[config.mk]
export PLATFORM = asap7
export DESIGN_NAME = ysyx_040978_divider
export DESIGN_NICKNAME = d
export VERILOG_FILES = /design/src/rtl/ysyx_040978_divider.sv
export SDC_FILE = /design/constraint.sdc
export NUM_CORES = 2
export LEC_CHECK = 0
export BUFFER_PORTS_ARGS = -buffer_cell BUFx2_ASAP7_75t_R
export CAP_MARGIN = 40
export CORE_MARGIN = 0.5
export CORE_UTILIZATION = 25
export CORNER = BC
export DETAILED_ROUTE_END_ITERATION = 16
export GPL_ROUTABILITY_DRIVEN = 0
export PLACE_DENSITY = 0.5
export RECOVER_POWER = 25
export SLEW_MARGIN = 40
export SYNTH_ARGS = -nofsm -noshare
export SYNTH_HDL_FRONTEND = slang
export SYNTH_SLANG_ARGS = --single-unit
export TNS_END_PERCENT = 50
[constraint.sdc]
# times in ps, capacitances in fF
create_clock -name clock -period 1280 [get_ports clock]
set_clock_uncertainty 20 [all_clocks]
set_input_delay 192 -clock clock [delete_from_list [all_inputs] [get_ports clock]]
set_output_delay 192 -clock clock [all_outputs]
set_load 2 [all_outputs]
[src/rtl/ysyx_040978_divider.sv]
// Iterative radix-2 non-restoring divider for RV64M DIV/DIVU/REM/REMU and their W variants.
// One quotient bit per cycle; divide-by-zero and signed overflow finish without iterating.
module ysyx_040978_divider #(
  parameter int XLEN = 64
) (
  input  logic            clock,
  input  logic            reset,
  input  logic            flush,
  input  logic            div_valid,
  output logic            div_ready,
  input  logic            div_signed,
  input  logic            div_word,
  input  logic [XLEN-1:0] dividend,
  input  logic [XLEN-1:0] divisor,
  output logic            out_valid,
  input  logic            out_ready,
  output logic [XLEN-1:0] quotient,
  output logic [XLEN-1:0] remainder
);

  localparam int HALF = XLEN / 2;
  localparam int CW   = $clog2(XLEN);
  localparam int PW   = XLEN + 2;

  localparam logic [1:0] IDLE = 2'd0;
  localparam logic [1:0] BUSY = 2'd1;
  localparam logic [1:0] FIX  = 2'd2;
  localparam logic [1:0] DONE = 2'd3;

  localparam logic [XLEN-1:0] MIN_DBL  = {1'b1, {(XLEN-1){1'b0}}};
  localparam logic [XLEN-1:0] MIN_WORD = {{HALF{1'b1}}, 1'b1, {(HALF-1){1'b0}}};

  logic [1:0]      state;
  logic [CW-1:0]   cnt;
  logic [PW-1:0]   prem;
  logic [XLEN-1:0] quo_acc;
  logic [XLEN-1:0] dsor;
  logic            word_q;
  logic            sign_q;
  logic            sign_r;

  function automatic logic [XLEN-1:0] sext_word(input logic [HALF-1:0] x);
    return {{HALF{x[HALF-1]}}, x};
  endfunction

  logic [XLEN-1:0] a_ext, b_ext, abs_a, abs_b;
  logic [XLEN-1:0] sp_quo, sp_rem;
  logic            sa, sb, div_zero, overflow;

  always_comb begin
    a_ext = dividend;
    b_ext = divisor;
    if (div_word) begin
      a_ext = div_signed ? sext_word(dividend[HALF-1:0]) : {{HALF{1'b0}}, dividend[HALF-1:0]};
      b_ext = div_signed ? sext_word(divisor[HALF-1:0])  : {{HALF{1'b0}}, divisor[HALF-1:0]};
    end
    sa       = div_signed & a_ext[XLEN-1];
    sb       = div_signed & b_ext[XLEN-1];
    abs_a    = sa ? -a_ext : a_ext;
    abs_b    = sb ? -b_ext : b_ext;
    div_zero = (b_ext == '0);
    overflow = div_signed && (a_ext == (div_word ? MIN_WORD : MIN_DBL)) && (b_ext == '1);
    sp_quo   = div_zero ? '1 : a_ext;
    sp_rem   = div_zero ? (div_word ? sext_word(dividend[HALF-1:0]) : dividend) : '0;
  end

  // The partial remainder carries two extra bits so 2P +/- D never overflows for
  // a full 64-bit unsigned divisor.
  logic [PW-1:0] shifted, step_rem;
  logic          q_bit;

  always_comb begin
    shifted  = {prem[PW-2:0], quo_acc[XLEN-1]};
    step_rem = prem[PW-1] ? shifted + {2'b00, dsor} : shifted - {2'b00, dsor};
    q_bit    = ~step_rem[PW-1];
  end

  logic [XLEN-1:0] r_mag, q_sgn, r_sgn, q_final, r_final;

  always_comb begin
    r_mag   = prem[XLEN-1:0] + (prem[PW-1] ? dsor : '0);
    q_sgn   = sign_q ? -quo_acc : quo_acc;
    r_sgn   = sign_r ? -r_mag : r_mag;
    q_final = word_q ? sext_word(q_sgn[HALF-1:0]) : q_sgn;
    r_final = word_q ? sext_word(r_sgn[HALF-1:0]) : r_sgn;
  end

  assign div_ready = (state == IDLE);
  assign out_valid = (state == DONE);

  // Word operands are left-aligned so the same MSB-first shift works for both widths.
  always_ff @(posedge clock) begin
    if (reset) begin
      state     <= IDLE;
      cnt       <= '0;
      prem      <= '0;
      quo_acc   <= '0;
      dsor      <= '0;
      word_q    <= 1'b0;
      sign_q    <= 1'b0;
      sign_r    <= 1'b0;
      quotient  <= '0;
      remainder <= '0;
    end else if (flush) begin
      state <= IDLE;
    end else begin
      case (state)
        IDLE: begin
          if (div_valid) begin
            word_q <= div_word;
            sign_q <= sa ^ sb;
            sign_r <= sa;
            if (div_zero || overflow) begin
              quotient  <= div_word ? sext_word(sp_quo[HALF-1:0]) : sp_quo;
              remainder <= sp_rem;
              state     <= DONE;
            end else begin
              prem    <= '0;
              quo_acc <= div_word ? {abs_a[HALF-1:0], {HALF{1'b0}}} : abs_a;
              dsor    <= abs_b;
              cnt     <= div_word ? CW'(HALF - 1) : CW'(XLEN - 1);
              state   <= BUSY;
            end
          end
        end
        BUSY: begin
          prem    <= step_rem;
          quo_acc <= {quo_acc[XLEN-2:0], q_bit};
          cnt     <= cnt - 1'b1;
          if (cnt == '0) state <= FIX;
        end
        FIX: begin
          quotient  <= q_final;
          remainder <= r_final;
          state     <= DONE;
        end
        DONE: begin
          if (out_ready) state <= IDLE;
        end
        default: state <= IDLE;
      endcase
    end
  end

endmodule
Word level (Yosys, flattened, before mapping)
Index checks and enable logic that the tools add are counted.
Widths: inputs -> output; s select.
Word-level totals
  bits in registers: 333
  bits of input ports: 135
  output and inout bits: 130
Operators by class
  $add $sub $neg: 8
  equality and inequality tests: 10
  multiplexer cells: 39
  bitwise logic cells: 6
  reductions and logical operators: 14
Operator list (number)
  $mux 64: 22
  $pmux 64 s2: 3
  $neg 64->64: 4
  $mux 66: 3
  $pmux 66 s2: 1
  $add 66x64->66: 1
  $sub 66x64->66: 1
  $add 64x64->64: 1
  $eq 64x64->1: 1
  $eq 64x64->1 const B: 1
  $logic_not 64->1: 1
  $mux 63: 1
  $mux 6: 3
  $pmux 6 s2: 1
  $reduce_and 4->1: 3
  $mux 2: 4
  $pmux 2 s4: 1
  $logic_not 6->1: 1
  $ne 2x2->1 const B: 3
  $reduce_and 3->1: 2
  $sub 6x1->6 const B: 1
  $eq 2x2->1 const B: 2
  $ne 2x1->1 const B: 2
  $reduce_bool 2->1: 2
  8 further kinds: 12

Longest topological paths before layout
  word-level depth: 9
  mapped depth: 30

Least setup slack after synthesis
No wires, ideal clock.
  path kind: register -> register
  start point: register prem[65]
  end point: register remainder[53]
  library setup time: 13.2 ps
  arrival: 764.0 ps
  path slack: 482.8 ps
  stages on the path, launching flop included: 31
  buffers on the path: 11
  clock period less this slack: 797.2 ps
  cells stage by stage: DFFHQNx1 > BUFx3 > BUFx3 > BUFx3 > BUFx3 > BUFx2 > BUFx2 > BUFx2 > BUFx2 > BUFx2 > BUFx2 > BUFx2 > OR2x2 > FAx1 > XNOR2x2 > XNOR2x2 > OR3x1 > NOR2x1 > AND3x1 > AND5x1 > AND5x1 > AND4x1 > AND4x1 > AND5x1 > AND4x1 > AND3x1 > AO21x1 > XNOR2x2 > OA21x2 > OA211x2 > AOI211x1
Between the ends
  longest elaborated chain between the ends: 6
RTL lines
  start: declaration: line 35  | logic [PW-1:0] prem;
  start signal: assignment: line 127  | prem <= step_rem;
  $mux 64 (*): line 81  | r_mag = prem[XLEN-1:0] + (prem[PW-1] ? dsor : '0);
  $add 64x64->64 (*): line 81
  $neg 64->64: line 83  | r_sgn = sign_r ? -r_mag : r_mag;
  $mux 64 (*): line 83
  $mux 64 (*): line 85  | r_final = word_q ? sext_word(r_sgn[HALF-1:0]) : r_sgn;
  $pmux 64 s2 (*): line 107  | case (state)
  end signal: assignment: line 115  | remainder <= sp_rem;
  end signal: assignment: line 134  | remainder <= r_final;
  end: declaration: line 18  | output logic [XLEN-1:0] remainder
Mark *: on every way between the ends. The rest lies on a longest branch, timed or not.
A chain may end at the register's enable or synchronous reset.

Worst setup path after layout
  start point: input port divisor[3]
  end point: register quo_acc[48]
Between the ends
  longest elaborated chain between the ends: 7
  elaborated cells on any way between the ends: 8
  classes of those cells: 2 x eq/ne; 2 x mux; 4 x reduce/logical
RTL lines
  start: declaration: line 14  | input logic [XLEN-1:0] divisor,
  $mux 64: line 55  | b_ext = div_signed ? sext_word(divisor[HALF-1:0]) : {{HALF{1'b0}}, divisor[HALF-1:0]};
  $mux 64 (*): line 53  | if (div_word) begin
  $eq 64x64->1: line 62  | overflow = div_signed && (a_ext == (div_word ? MIN_WORD : MIN_DBL)) && (b_ext == '1);
  $logic_and 1x1->1: line 62
  $logic_or 1x1->1 (*): line 113  | if (div_zero || overflow) begin
  $ne 2x2->1 (no line) (*)
  $reduce_and 4->1 (no line) (*)
  end signal: assignment: line 119  | quo_acc <= div_word ? {abs_a[HALF-1:0], {HALF{1'b0}}} : abs_a;
  end signal: assignment: line 128  | quo_acc <= {quo_acc[XLEN-2:0], q_bit};
  end: declaration: line 36  | logic [XLEN-1:0] quo_acc;
Marked as above.

==> run metrics <==
Post-layout nets 5,139; prevailing post-synth register cell DFFHQNx1; Fin. Hold Viols 0; startpoint type of the worst setup path primary input; Avg Inst Size Synth 0.116 um^2; total congestion overflow 0; Initial DRT Pass Iterations 4; Worst Path Required ~1300 ps; DRC Markers 0; Cells after Synth a little over 5k; Hold/Removal Path Class flip-flop to flip-flop; # fillers 10.5k; Final setup viols 0; final hold slack 18.8 ps; # port buffers 264; DR iter-0 viols 1,094; Async SR Flop Fraction 0; # Post-CTS Setup Buffers 0; dominant cell type by area after synthesis DFFHQNx1; CP Class primary input to flip-flop; syn_nets approximately 5.2k; Post-DP HPWL roughly 16,000 um; final critical-path share of the clock period 0.657; Post-CTS Resized 0; clk sink count 333; starting density of the core 0.251; Max Fclk 1190 MHz; layout cell share with drive strength beyond 1 0.429; min cycle time layout 841 ps; largest family of logic cells by synthesized area compound AO/OA/AOI/OAI gates; Die Ht 49.7 um; number of routed nets with antenna violations 0; slew at the pin closest to its max-slew limit 198 ps; final setup TNS 0 ps; RSZ-0062 raised after global routing no; leakage power 454 nW; post-synth top area share 0.164; area grow syn2layout 3.97%; Max Cap Viol 0; CTS clk-pin slew, worst paths between 10 and 15 ps; Slew headroom 0.381; TritonCTS clock tree built; H-tree depth 1; adder-cell share of the synthesized area 0.0202; clk buf depth 3; Ant. Diodes 0; CP arrival 882 ps; Slew Limit Fails 0; CTS Root Cell BUFx16f; Design Area, Final 616 um^2; total track usage 0.0934; Seq/Total Area, Yosys 0.164; vias in the first global route 42.8k; Critical Path End Type flip-flop; DP Area around 600 um^2; CTS Buf Count 22; post-synth cell types 48; synthesized area 593 um^2; Clock Latency Late Sink around 72 ps; largest net degree at the start of global routing 91; I/O pin cnt 265; cts hold-fix bufs 0; routed len/inst 3.72 um; first-pass GRT wire length about 28,000 um; Compound-Gate Fraction of Synth Area 0.307; routed vias/inst 9.14; status finished, final reports clean; DRT Wirelength 20,300 um; die footprint about 0.0025 mm^2; number of synthesized register bits 333; CORE AREA approximately 0.0024 mm^2; Peak VDD IR 0.00260 V; Syn. warnings 1; post-synthesis xor/xnor area fraction 0.154; row cnt 180; Simple-Gate Fraction of Synth Area 0.277; via count 50.0k; Die W 49.7 um; PD cells roughly 2700 mW/mm^2; CP Max Fanout 39; top post-synthesis cells by area DFFHQNx1, XNOR2x2, AO21x1, BUFx2, OA211x2
## through the flow
stage	cells	setup WS, ps	total power [W]	util
after detailed placement	5420	382	0.00124	0.254
after global routing	5468	434	0.00173	0.261
after global placement	5405	374	0.00124	0.252
after CTS	5459	462	0.00169	0.260
after floorplan	5093	483	0.00114	-
final	5468	439	0.00169	0.261
## critical path, cell delays in order
cell     delay [ps]
BUFx2            14
OR5x1            41
OR5x1            48
OR4x2            46
OR5x2            51
OR3x1            34
AO21x2           27
AO21x1           35
OR2x2            34
NOR2x2           37
AO21x1           23
INVx1             6
AND3x2           48
NOR2x2           88
BUFx3            52
AO221x1          26
OA21x2           17
NOR2x1            7
## report_power, final
group          switching (W)  total [W]  internal [W]  leakage, nW
Sequential         0.0000605   0.000487      0.000426         54.6
Combinational       0.000365   0.000750      0.000385          387
Clock               0.000175   0.000453      0.000277         12.7
## cell type report
type | instances | area, um^2 | area share
Tap cell | 451 | 13.2 | 0.0213
Timing Repair Buffer | 314 | 28.8 | 0.0467
Inverter | 329 | 14.5 | 0.0235
Sequential cell | 333 | 97.2 | 0.158
Multi-Input combinational cell | 4002 | 450 | 0.730
Clock buffer | 31 | 11.6 | 0.0189
Clock inverter | 8 | 1.24 | 0.00201
## metal layers
| layer | wire length (um) | global-route usage | up-vias |
|---|---|---|---|
| M1 | - | - | 18100 |
| M2 | 7710 | 0.209 | 28700 |
| M3 | 10300 | 0.201 | 2853 |
| M4 | 1690 | 0.0211 | 336 |
| M5 | 650 | 0.0192 | 14 |
| M6 | 25 | 0.00120 | 2 |
| M7 | 0 | 0 | - |
## final timing paths
path,startpoint,to,slack (ps),cells after the start
hold / removal,prem[64],prem[64],19,1
hold reg to reg,prem[64],prem[64],19,1
setup / recovery,divisor[3],quo_acc[48],439,18
setup reg to reg,prem[65],remainder[62],515,19
## sequential cells by signal (all words and copies together) (netlist names)
signal     count
sign_r         1
word_q         1
cnt            6
quotient      64
state          2
sign_q         1
dsor          64
remainder     64
quo_acc       64
prem          66
## synthesized netlist by cell type, types with 19 or more instances
cell type / instances
AO21x1: 462
BUFx2: 417
XNOR2x2: 403
DFFHQNx1: 333
INVx1: 329
AND2x2: 293
OR3x1: 289
OA21x2: 269
OA211x2: 253
NOR2x1: 226
NAND2x1: 213
OR2x2: 201
AND3x1: 197
XOR2x2: 166
AND4x1: 121
OAI21x1: 113
OR4x1: 102
AOI21x1: 100
AO221x1: 94
MAJx2: 88
AO32x1: 51
AND5x1: 49
AOI211x1: 44
OR5x1: 41
OAI22x1: 37
OA22x2: 28
AO31x2: 24
NAND3x1: 21
OA31x2: 20
NOR3x1: 19
## logic make-up (layout without fill, tap and decap cells)
group | count (synthesis) | count (layout)
DFF | 333 | 333
AOI/OAI and AO/OA | 1566 | 1566
xor gates and xnor gates | 569 | 569
adders and majority gates | 90 | 90
and+or+nand+nor | 1777 | 1777
buffers and inverters | 758 | 682
## cell usage in the layout (no fill, tap or decap), types with 37 or more instances in the layout
cell / synthesis / final
OR3x1: 289 / 288
NOR2x1: 226 / 225
OA21x2: 269 / 269
DFFHQNx1: 333 / 330
OA211x2: 253 / 253
AO221x1: 94 / 94
OAI22x1: 37 / 37
XOR2x2: 166 / 166
OAI21x1: 113 / 113
OR5x1: 41 / 41
OR4x1: 102 / 102
INVx1: 329 / 326
XNOR2x2: 403 / 403
AND4x1: 121 / 121
BUFx2: 417 / 265
NAND2x1: 213 / 212
AO32x1: 51 / 51
AOI21x1: 100 / 100
AO21x1: 462 / 462
AND5x1: 49 / 49
MAJx2: 88 / 88
OR2x2: 201 / 201
AND3x1: 197 / 195
AND2x2: 293 / 293
AOI211x1: 44 / 44
Power figures use the tool's default switching activity.
